### src/rtl/thread_pc_sequencer_pkg.sv
// Shared types for the barrel-thread PC sequencer: sequencer state and
// the next-PC source select.
package thread_pc_pkg;

  typedef enum logic {
    ST_WARMUP = 1'b0,
    ST_RUN    = 1'b1
  } seq_state_e;

  typedef enum logic [1:0] {
    PC_SEL_INC    = 2'd0,
    PC_SEL_HOLD   = 2'd1,
    PC_SEL_BRANCH = 2'd2,
    PC_SEL_WRITE  = 2'd3
  } pc_sel_e;

endpackage

### src/rtl/thread_pc_sequencer_if.sv
// Feedback / ALU-write inputs and issued-PC outputs of the thread PC sequencer.
interface thread_pc_sequencer_if #(
  parameter int PC_WIDTH          = 10,
  parameter int THREAD_ADDR_WIDTH = 3,
  parameter int D_OPERAND_WIDTH   = 10,
  parameter int WORD_WIDTH        = 36
);
  logic [PC_WIDTH-1:0]          branch_destination;
  logic                         jump;
  logic                         cancel;
  logic [D_OPERAND_WIDTH-1:0]   ALU_write_addr;
  logic [WORD_WIDTH-1:0]        ALU_write_data;
  logic [PC_WIDTH-1:0]          PC;
  logic [THREAD_ADDR_WIDTH-1:0] current_thread;
  logic                         pc_issue_valid;

  modport master (
    output branch_destination, jump, cancel, ALU_write_addr, ALU_write_data,
    input  PC, current_thread, pc_issue_valid
  );

  modport slave (
    input  branch_destination, jump, cancel, ALU_write_addr, ALU_write_data,
    output PC, current_thread, pc_issue_valid
  );
endinterface

### src/rtl/thread_pc_sequencer_slot_counter.sv
// thread_slot_counter: round-robin slot thread counter plus the warmup
// cycle counter that tells the sequencer when the PC loop is primed.
module thread_slot_counter #(
  parameter int THREAD_COUNT      = 8,
  parameter int THREAD_ADDR_WIDTH = 3,
  parameter int INITIAL_THREAD    = 0
) (
  input  logic                         clock,
  input  logic                         reset_n,
  input  logic                         warm_en,
  output logic [THREAD_ADDR_WIDTH-1:0] slot_thread,
  output logic                         warm_last
);
  localparam logic [THREAD_ADDR_WIDTH-1:0] LAST = THREAD_ADDR_WIDTH'(THREAD_COUNT - 1);

  logic [THREAD_ADDR_WIDTH-1:0] slot_q, slot_d;
  logic [THREAD_ADDR_WIDTH-1:0] warm_q, warm_d;

  assign slot_thread = slot_q;
  assign warm_last   = (warm_q == LAST);

  always_comb begin
    slot_d = (slot_q == LAST) ? '0 : slot_q + 1'b1;
    warm_d = warm_q;
    if (warm_en) warm_d = warm_last ? '0 : warm_q + 1'b1;
  end

  always_ff @(posedge clock or negedge reset_n) begin
    if (!reset_n) begin
      slot_q <= THREAD_ADDR_WIDTH'(INITIAL_THREAD);
      warm_q <= '0;
    end else begin
      slot_q <= slot_d;
      warm_q <= warm_d;
    end
  end
endmodule

### src/rtl/thread_pc_sequencer.sv
// Barrel-thread PC sequencer: one PC per cycle, round-robin over threads.
// Define THREAD_PC_WRITE_EN to enable the memory-mapped per-thread PC write.
module thread_pc_sequencer
  import thread_pc_pkg::*;
#(
  parameter int PC_WIDTH           = 10,
  parameter int THREAD_COUNT       = 8,
  parameter int THREAD_ADDR_WIDTH  = 3,
  parameter int INITIAL_THREAD     = 0,
  parameter int START_PC           = 0,
  parameter int PC_WRITE_ADDR_BASE = 0,
  parameter int D_OPERAND_WIDTH    = 10,
  parameter int WORD_WIDTH         = 36
) (
  input  logic                  clock,
  input  logic                  reset_n,
  thread_pc_sequencer_if.slave  bus
);
  logic [THREAD_ADDR_WIDTH-1:0] slot_thread;
  logic                         warm_last;
  seq_state_e                   state_q, state_d;
  pc_sel_e                      pc_sel;

  logic [PC_WIDTH-1:0]          pc_mem_q [THREAD_COUNT];
  logic [PC_WIDTH-1:0]          pc_mem_d [THREAD_COUNT];
  logic [PC_WIDTH-1:0]          cur_pc, next_pc, pc_q;
  logic [THREAD_ADDR_WIDTH-1:0] thread_q;
  logic                         valid_q;

  logic                         wr_hit;
  logic [THREAD_ADDR_WIDTH-1:0] wr_idx;
  logic [PC_WIDTH-1:0]          wr_data;

  thread_slot_counter #(
    .THREAD_COUNT      (THREAD_COUNT),
    .THREAD_ADDR_WIDTH (THREAD_ADDR_WIDTH),
    .INITIAL_THREAD    (INITIAL_THREAD)
  ) u_slot_counter (
    .clock       (clock),
    .reset_n     (reset_n),
    .warm_en     (state_q == ST_WARMUP),
    .slot_thread (slot_thread),
    .warm_last   (warm_last)
  );

`ifdef THREAD_PC_WRITE_EN
  // One extra bit so an address below the base shows up as a borrow.
  logic [D_OPERAND_WIDTH:0] wr_off;
  logic                     unused_wr_data;
  assign wr_off  = {1'b0, bus.ALU_write_addr} - (D_OPERAND_WIDTH + 1)'(PC_WRITE_ADDR_BASE);
  assign wr_hit  = !wr_off[D_OPERAND_WIDTH] &&
                   (wr_off[D_OPERAND_WIDTH-1:0] < D_OPERAND_WIDTH'(THREAD_COUNT));
  assign wr_idx  = wr_off[THREAD_ADDR_WIDTH-1:0];
  assign wr_data = bus.ALU_write_data[PC_WIDTH-1:0];
  assign unused_wr_data = ^bus.ALU_write_data[WORD_WIDTH-1:PC_WIDTH];
`else
  logic unused_alu_write;
  assign wr_hit  = 1'b0;
  assign wr_idx  = '0;
  assign wr_data = '0;
  assign unused_alu_write = ^{bus.ALU_write_addr, bus.ALU_write_data};
`endif

  assign cur_pc = pc_mem_q[slot_thread];

  always_ff @(posedge clock or negedge reset_n) begin
    if (!reset_n) state_q <= ST_WARMUP;
    else          state_q <= state_d;
  end

  always_comb begin
    state_d = state_q;
    if (state_q == ST_WARMUP && warm_last) state_d = ST_RUN;
  end

  // During warmup the feedback inputs carry nothing meaningful, so hold.
  always_comb begin
    pc_sel = PC_SEL_HOLD;
    if (state_q == ST_RUN) begin
      if (wr_hit && wr_idx == slot_thread) pc_sel = PC_SEL_WRITE;
      else if (bus.jump)                   pc_sel = PC_SEL_BRANCH;
      else if (bus.cancel)                 pc_sel = PC_SEL_HOLD;
      else                                 pc_sel = PC_SEL_INC;
    end
    case (pc_sel)
      PC_SEL_INC:    next_pc = cur_pc + 1'b1;
      PC_SEL_BRANCH: next_pc = bus.branch_destination;
      PC_SEL_WRITE:  next_pc = wr_data;
      default:       next_pc = cur_pc;
    endcase
  end

  always_comb begin
    pc_mem_d = pc_mem_q;
    pc_mem_d[slot_thread] = next_pc;
    if (wr_hit) pc_mem_d[wr_idx] = wr_data;
  end

  always_ff @(posedge clock or negedge reset_n) begin
    if (!reset_n) begin
      for (int i = 0; i < THREAD_COUNT; i++) pc_mem_q[i] <= PC_WIDTH'(START_PC);
      pc_q     <= PC_WIDTH'(START_PC);
      thread_q <= THREAD_ADDR_WIDTH'(INITIAL_THREAD);
      valid_q  <= 1'b0;
    end else begin
      pc_mem_q <= pc_mem_d;
      pc_q     <= next_pc;
      thread_q <= slot_thread;
      valid_q  <= (state_q == ST_RUN);
    end
  end

  assign bus.PC             = pc_q;
  assign bus.current_thread = thread_q;
  assign bus.pc_issue_valid = valid_q;
endmodule

### src/flat_wrapper.sv
// flat-port wrapper written by rule: the top's interface ports become plain ports
module thread_pc_sequencer_flat import thread_pc_pkg::*;
#(
  parameter int PC_WIDTH           = 10,
  parameter int THREAD_COUNT       = 8,
  parameter int THREAD_ADDR_WIDTH  = 3,
  parameter int INITIAL_THREAD     = 0,
  parameter int START_PC           = 0,
  parameter int PC_WRITE_ADDR_BASE = 0,
  parameter int D_OPERAND_WIDTH    = 10,
  parameter int WORD_WIDTH         = 36
)
  (clock, reset_n, bus_branch_destination, bus_jump, bus_cancel, bus_ALU_write_addr, bus_ALU_write_data, bus_PC, bus_current_thread, bus_pc_issue_valid);
  thread_pc_sequencer_if #(.PC_WIDTH(PC_WIDTH), .THREAD_ADDR_WIDTH(THREAD_ADDR_WIDTH), .D_OPERAND_WIDTH(D_OPERAND_WIDTH), .WORD_WIDTH(WORD_WIDTH)) bus_i ();
  input  logic clock;
  input  logic reset_n;
  input wire logic [$bits(bus_i.branch_destination)-1:0] bus_branch_destination;
  input wire logic [$bits(bus_i.jump)-1:0] bus_jump;
  input wire logic [$bits(bus_i.cancel)-1:0] bus_cancel;
  input wire logic [$bits(bus_i.ALU_write_addr)-1:0] bus_ALU_write_addr;
  input wire logic [$bits(bus_i.ALU_write_data)-1:0] bus_ALU_write_data;
  output wire logic [$bits(bus_i.PC)-1:0] bus_PC;
  output wire logic [$bits(bus_i.current_thread)-1:0] bus_current_thread;
  output wire logic [$bits(bus_i.pc_issue_valid)-1:0] bus_pc_issue_valid;
  assign bus_i.branch_destination = bus_branch_destination;
  assign bus_i.jump = bus_jump;
  assign bus_i.cancel = bus_cancel;
  assign bus_i.ALU_write_addr = bus_ALU_write_addr;
  assign bus_i.ALU_write_data = bus_ALU_write_data;
  assign bus_PC = bus_i.PC;
  assign bus_current_thread = bus_i.current_thread;
  assign bus_pc_issue_valid = bus_i.pc_issue_valid;
  thread_pc_sequencer #(.PC_WIDTH(PC_WIDTH), .THREAD_COUNT(THREAD_COUNT), .THREAD_ADDR_WIDTH(THREAD_ADDR_WIDTH), .INITIAL_THREAD(INITIAL_THREAD), .START_PC(START_PC), .PC_WRITE_ADDR_BASE(PC_WRITE_ADDR_BASE), .D_OPERAND_WIDTH(D_OPERAND_WIDTH), .WORD_WIDTH(WORD_WIDTH)) u_core (.clock(clock), .reset_n(reset_n), .bus(bus_i));
endmodule
### config.mk
export PLATFORM = asap7
export DESIGN_NAME = thread_pc_sequencer_flat
export DESIGN_NICKNAME = d
export VERILOG_FILES = /design/src/rtl/thread_pc_sequencer_pkg.sv /design/src/rtl/thread_pc_sequencer_if.sv /design/src/rtl/thread_pc_sequencer_slot_counter.sv /design/src/rtl/thread_pc_sequencer.sv /design/src/flat_wrapper.sv
export SDC_FILE = /design/constraint.sdc
export NUM_CORES = 1
export LEC_CHECK = 0
export ABC_AREA = 1
export BUFFER_PORTS_ARGS = -buffer_cell BUFx3_ASAP7_75t_R
export CELL_PAD_IN_SITES_DETAIL_PLACEMENT = 0
export CELL_PAD_IN_SITES_GLOBAL_PLACEMENT = 1
export CORE_AREA = 1.5 1.5 14.8 20.2
export CORNER = BC
export CTS_CLUSTER_SIZE = 24
export DETAILED_ROUTE_END_ITERATION = 10
export DIE_AREA = 0 0 16.3 21.7
export PLACE_DENSITY_LB_ADDON = 0.1
export SYNTH_ARGS = -nofsm -noshare
export SYNTH_HDL_FRONTEND = slang
export SYNTH_SLANG_ARGS = --single-unit
### constraint.sdc
# times in ps, capacitances in fF
create_clock -name clock -period 546 [get_ports clock]
set_clock_uncertainty 5 [all_clocks]
set_input_delay 54.6 -clock clock [delete_from_list [all_inputs] [get_ports clock]]
set_output_delay 54.6 -clock clock [all_outputs]
set_load 0.5 [all_outputs]
======== Yosys cells after proc, flatten, opt, wreduce, memory -nomap -nowiden ========
Cells that the tools add are included.
word-level totals
  bits of input ports ..................... 60
  output and inout port bits .............. 14
  flip-flop bits (word level) ............. 101
operators by class
  reduce and logical (&&, ||, !) cells .... 3
  mux-type cells .......................... 12
  $add $sub $neg .......................... 3
  $lt $le $gt $ge ......................... 2
  equal/unequal tests ..................... 4
  bitwise operators ....................... 2
operator list
  operator                                                               count
  80-bit bitwise mux                                                     1
  10-bit binary-select mux with 3-bit select                             1
  10-bit demux with 3-bit select                                         1
  10-bit two-way mux                                                     3
  10-bit one-hot mux with 3 select lines                                 1
  10-bit by 1-bit adder with 10-bit output (second input constant)       1
  3-bit by 1-bit adder with 3-bit output (second input constant)         2
  3-bit == test (second input constant)                                  2
  3-bit two-way mux                                                      2
  2-bit == test (second input constant)                                  2
  4-bit >= comparator (second input constant)                            1
  4-bit by 1-bit < comparator with 1-bit output (second input constant)  1
  2-bit two-way mux                                                      2
  3-bit NOT with 4-bit output                                            1
  1-bit logical AND                                                      2
  2-bit zero test                                                        1
  1-bit two-way mux                                                      1
  1-bit NOT                                                              1

======== Logic depth before layout (Yosys ltp) ========
  depth in word-level cells ............... 7
  mapped depth ............................ 13
  depth with buffers taken out ............ 13

======== Hierarchy ========
Synthesis repeated with hierarchy kept, for this count alone.
unflattened totals
  cell total of the unflattened synthesis .. 598
  area, all modules ....................... 84.200 um^2
by module, submodules not included
  module               area an instance (um^2)  times used  cells each  seq. area each (um^2)
  thread_pc_sequencer  80.030                   1           573         36.013
  thread_slot_counter  4.170                    1           25          2.274

======== Least setup slack after synthesis ========
No wires, ideal clock.
  path type ............................... reg-to-reg
  from .................................... register u_core.u_slot_counter.slot_q[0] (netlist: u_core.u_slot_counter.slot_thread[0])
  to ...................................... register u_core.pc_mem_q[19] (netlist name)
  period minus slack after synthesis ...... 268.7 ps
  data arrival time ....................... 248.3 ps
  setup slack ............................. 277.3 ps
  stages on the path, launching flop included .. 14
  library setup time ...................... 15.4 ps
  cells stage by stage .................... DFFASRHQNx1 -> BUFx6f -> NOR2x2 -> NAND2x1 -> OAI21x1 -> OAI21x1 -> NAND2x2 -> NAND2x2 -> NOR2x2 -> NAND3x1 -> INVx2 -> NAND2x1 -> AOI21x1 -> AOI21x1
between the ends
  cells in the longest elaborated chain, start to end .. 7
  elaborated cells on any way between the ends .. 12
  those cells by class .................... add/sub (1); order compare (2); mux (7); bitwise (1); reduce/logical (1)
ends and longest elaborated chain
  element                                                 RTL line                                              text
  from (decl)                                             thread_pc_sequencer_slot_counter.sv:16                logic [THREAD_ADDR_WIDTH-1:0] slot_q, slot_d;
  from (signal assigned)                                  thread_pc_sequencer_slot_counter.sv:30                slot_q <= THREAD_ADDR_WIDTH'(INITIAL_THREAD);
  from (signal assigned)                                  thread_pc_sequencer_slot_counter.sv:33                slot_q <= slot_d;
  3-bit NOT with 4-bit output (not written as such) (*)   thread_pc_sequencer.sv:64, thread_pc_sequencer.sv:95
  10-bit binary-select mux with 3-bit select              thread_pc_sequencer.sv:64                             assign cur_pc = pc_mem_q[slot_thread];
  10-bit two-way mux (not written as such) (2 in series)  thread_pc_sequencer.sv:64
  10-bit by 1-bit adder with 10-bit output                thread_pc_sequencer.sv:86                             PC_SEL_INC: next_pc = cur_pc + 1'b1;
  10-bit one-hot mux with 3 select lines                  thread_pc_sequencer.sv:85                             case (pc_sel)
  80-bit bitwise mux (*)                                  thread_pc_sequencer.sv:95                             pc_mem_d[slot_thread] = next_pc;
  to (signal assigned)                                    thread_pc_sequencer.sv:106                            pc_mem_q <= pc_mem_d;
  to (decl)                                               thread_pc_sequencer.sv:24                             logic [PC_WIDTH-1:0] pc_mem_q [THREAD_COUNT];
Mark *: on every way between the ends. The rest lies on a longest branch, timed or not. The select of a mux whose other input is x is not followed.
A chain may end at the register's enable or synchronous reset.

======== Worst setup path in the final report ========
  from .................................... register u_core.u_slot_counter.slot_q[2] (netlist: u_core.u_slot_counter.slot_thread[2])
  to ...................................... register u_core.pc_mem_q[49] (netlist name)
Same word-level chain as after synthesis.

==> out/results.ini <==
[die]
io_pins = 74
die_x_microns = 16.3
row_count = 68
fp.dieH_microns = 21.7
dieArea_sq_um = 354
core-area_sq_um = 244
start_util_pct = 34.5

[worst_setup_path]
cp.arrival_ps = 387
r2r-end = u_core.pc_mem_q[49]$_DFFE_PN0P_
r2r_setup_slack_ps = 190
crit_fanout = 16
critPathKind = flop to flop
reg2reg_depth = 10
endpoint_kind = flop
required_ps = 577
worstSetupStartpointType = flop
regToRegStartpoint = u_core.u_slot_counter.slot_thread[2]$_DFF_PN0_

[outcome]
status = completed

[placement]
numPortBuffers = 27
dp_slack_ps = 190
place_inst = 854
dp_hpwl_mm = 1.12
gp_congestion = 0.504

[worst_hold_path]
hp-class = input pin to async pin

[timing]
hold_slack_ps = 8.11
rsz0062_at_grt = false
hold_viol_final = 0
setup_slack_ps = 190
fmax_mhz = 2810
fin_setup_tns_ps = 0
worst_pin_slew_ps = 181
fin_crit_sh_pct = 65.2
fin_crit_ps = 356
final-setup-viol-count = 0
max_slew_margin_pct = 43.3
slew_viol_final = 0

[cells_and_area]
utilization_pct = 38.5
fin_cells = 870
syn2layout_area_growth_pct = 11.6
fin_nets = 789
diodes = 0
drive_above_1_share_pct = 13.9

[global_route]
grt_max_degree = 57
grt_overflow_total = 0
grt_pass1_vias = 4975
grt_pass1_wl_mm = 2.71
grtUsageTotal_pct = 6.11

[clock_network]
clockBufferDepth = 2
clk_latency_ps = 51
cts_setup_buffers = 0
cts_tree = done
clockRootBuffer = BUFx4
clk_pin_slew_ps = 21
cts_hold_buf = 0
cts_resized = 0
htree_num_levels = 3
cts_made_buffers = 9
cts_sinks = 101

[power_and_ir_drop]
peakVddDrop_mv = 1.67
p_leak_nw = 41.7
p_per_area_mw_per_mm2 = 5960

[synth]
syn_area_sq_um = 84.2
ys_types = 28
synth_xor_area_share_pct = 0.762
ys_seq_area_share_pct = 45.5
synth_compound_area_share_pct = 21.5
synth_comb_area_leader = simple AND/OR/NAND/NOR gates
synth-adder-area-share_pct = 0
synthCells = 620
yosysWarnings = 1
synth_simple_gate_area_share_pct = 22.6
syn_area_per_cell_sq_um = 0.136
ys_ff_latch = 101

[routing]
wl_m2_microns = 738
wl_m3_microns = 867
m4_length_microns = 89
wl_mm = 1.73
drtAntennaViolNets = 0
drt-vias-per-instance = 6.06
wl_per_cell_microns = 1.99
drtPass1Iterations = 3
drc_errors = 0
vias = 5270
drt_iter0_drc = 91

[run]
cap_violations = 0

==> cell usage in the layout (no fill, tap or decap) <==
| cell | instances |
|---|---|
| BUFx2 | 4 |
| AO21x1 | 34 |
| AO32x1 | 3 |
| NAND2x2 | 8 |
| AND2x2 | 12 |
| INVx3 | 1 |
| TIEHIx1 | 101 |
| DFFASRHQNx1 | 101 |
| BUFx4 | 9 |
| OR4x1 | 1 |
| XNOR2x2 | 1 |
| BUFx6f | 1 |
| AND3x1 | 9 |
| AO22x1 | 2 |
| OA21x2 | 5 |
| INVx2 | 6 |
| OR2x2 | 15 |
| NAND3x1 | 1 |
| AOI22x1 | 5 |
| NAND2x1 | 75 |
| XOR2x2 | 3 |
| INVx1 | 104 |
| BUFx12 | 1 |
| OAI21x1 | 22 |
| BUFx8 | 2 |
| BUFx3 | 29 |
| AOI21x1 | 92 |
| NOR2x2 | 5 |
| NOR2x1 | 82 |
==> worst max-delay path: stages (launching register included) <==
cell and delay (ps):
DFFASRHQNx1 101, INVx2 63, OAI21x1 16, NAND2x1 18
NAND2x2 19, NOR2x2 21, NAND3x1 20, INVx2 7
NAND2x1 9, AOI21x1 30, AOI21x1 16
==> routing by layer <==
layer  vias up  GRT usage (%)  share of wire [%]
M1        2024              -                  -
M2        3063           14.1                 43
M3         159           12.4                 50
M4          24           1.49                5.2
M5           0           1.68                1.9
M6           0              0                  0
M7           -              0                  0
==> synth_stat cells <==
cell | count | area [sq um]
INVx1 | 104 | 4.55
XOR2x2 | 3 | 0.481
NAND2x2 | 8 | 1.17
AND2x2 | 12 | 1.05
INVx2 | 6 | 0.350
INVx3 | 1 | 0.0729
AO22x1 | 2 | 0.262
BUFx6f | 3 | 0.437
OR2x2 | 15 | 1.31
NAND3x1 | 1 | 0.160
BUFx12f | 2 | 0.525
OAI21x1 | 22 | 2.57
AO32x1 | 3 | 0.350
TIEHIx1 | 1 | 0.0437
AOI21x1 | 92 | 10.7
BUFx4f | 1 | 0.117
OA21x2 | 5 | 0.510
BUFx2 | 21 | 1.53
OR4x1 | 1 | 0.102
AO21x1 | 34 | 2.97
NOR2x1 | 82 | 7.17
AND3x1 | 9 | 0.787
NOR2x2 | 5 | 0.729
AOI22x1 | 5 | 0.729
DFFASRHQNx1 | 101 | 38.3
NAND2x1 | 75 | 6.56
BUFx3 | 5 | 0.437
XNOR2x2 | 1 | 0.160
==> per-stage QoR <==
step	power, W	cell area (sq um)
global route	0.000582	93.9
detailed placement	0.000398	92.1
finish	0.000559	93.9
floorplan	0.000374	88.5
global placement	0.000397	92.1
CTS	0.000566	93.9
==> final cells by class <==
class,instances,area [sq um]
Timing Repair Buffer,30,2.68
Tie cell,101,4.42
Fill cell,1251,150
Clock buffer,16,1.79
Tap cell,136,3.97
Sequential cell,101,38.3
Inverter,111,4.97
Multi-Input combinational cell,375,37.8
==> power breakdown <==
group          switching (W)  internal (W)  leakage, nW
Sequential         0.0000118      0.000248         11.6
Combinational      0.0000810     0.0000508         28.6
Clock              0.0000906     0.0000774         1.39
Total               0.000183      0.000376         41.7
==> logic make-up (layout without fill, tap and decap cells) <==
kind of cell / after synthesis / after routing
AOI/OAI and AO/OA: 163 / 163
xor gates and xnor gates: 4 / 4
DFF: 101 / 101
and+or+nand+nor: 208 / 208
buffers and inverters: 143 / 157
other: 1 / 101
==> state kept, by name, indices dropped and copies added, names as in the netlist <==
name	count
u_core.u_slot_counter.warm_q	3
u_core.state_q	1
u_core.bus.pc_issue_valid	1
u_core.pc_mem_q	80
u_core.bus.PC	10
u_core.u_slot_counter.slot_thread	3
u_core.bus.current_thread	3
==> how the worst max path moves through the flow <==
stage	start	to	cells past startpoint
3_3_place_gp	u_core.u_slot_counter.slot_thread[2]$_DFF_PN0_	u_core.pc_mem_q[59]$_DFFE_PN0P_	10
3_5_place_dp	u_core.u_slot_counter.slot_thread[2]$_DFF_PN0_	u_core.pc_mem_q[29]$_DFFE_PN0P_	10
2_1_floorplan	u_core.u_slot_counter.slot_thread[0]$_DFF_PN0_	u_core.pc_mem_q[19]$_DFFE_PN0P_	13
6_report	u_core.u_slot_counter.slot_thread[2]$_DFF_PN0_	u_core.pc_mem_q[49]$_DFFE_PN0P_	10
4_1_cts	u_core.u_slot_counter.slot_thread[2]$_DFF_PN0_	u_core.pc_mem_q[29]$_DFFE_PN0P_	10
5_1_grt	u_core.u_slot_counter.slot_thread[2]$_DFF_PN0_	u_core.pc_mem_q[49]$_DFFE_PN0P_	10
Power figures use the tool's default switching activity.
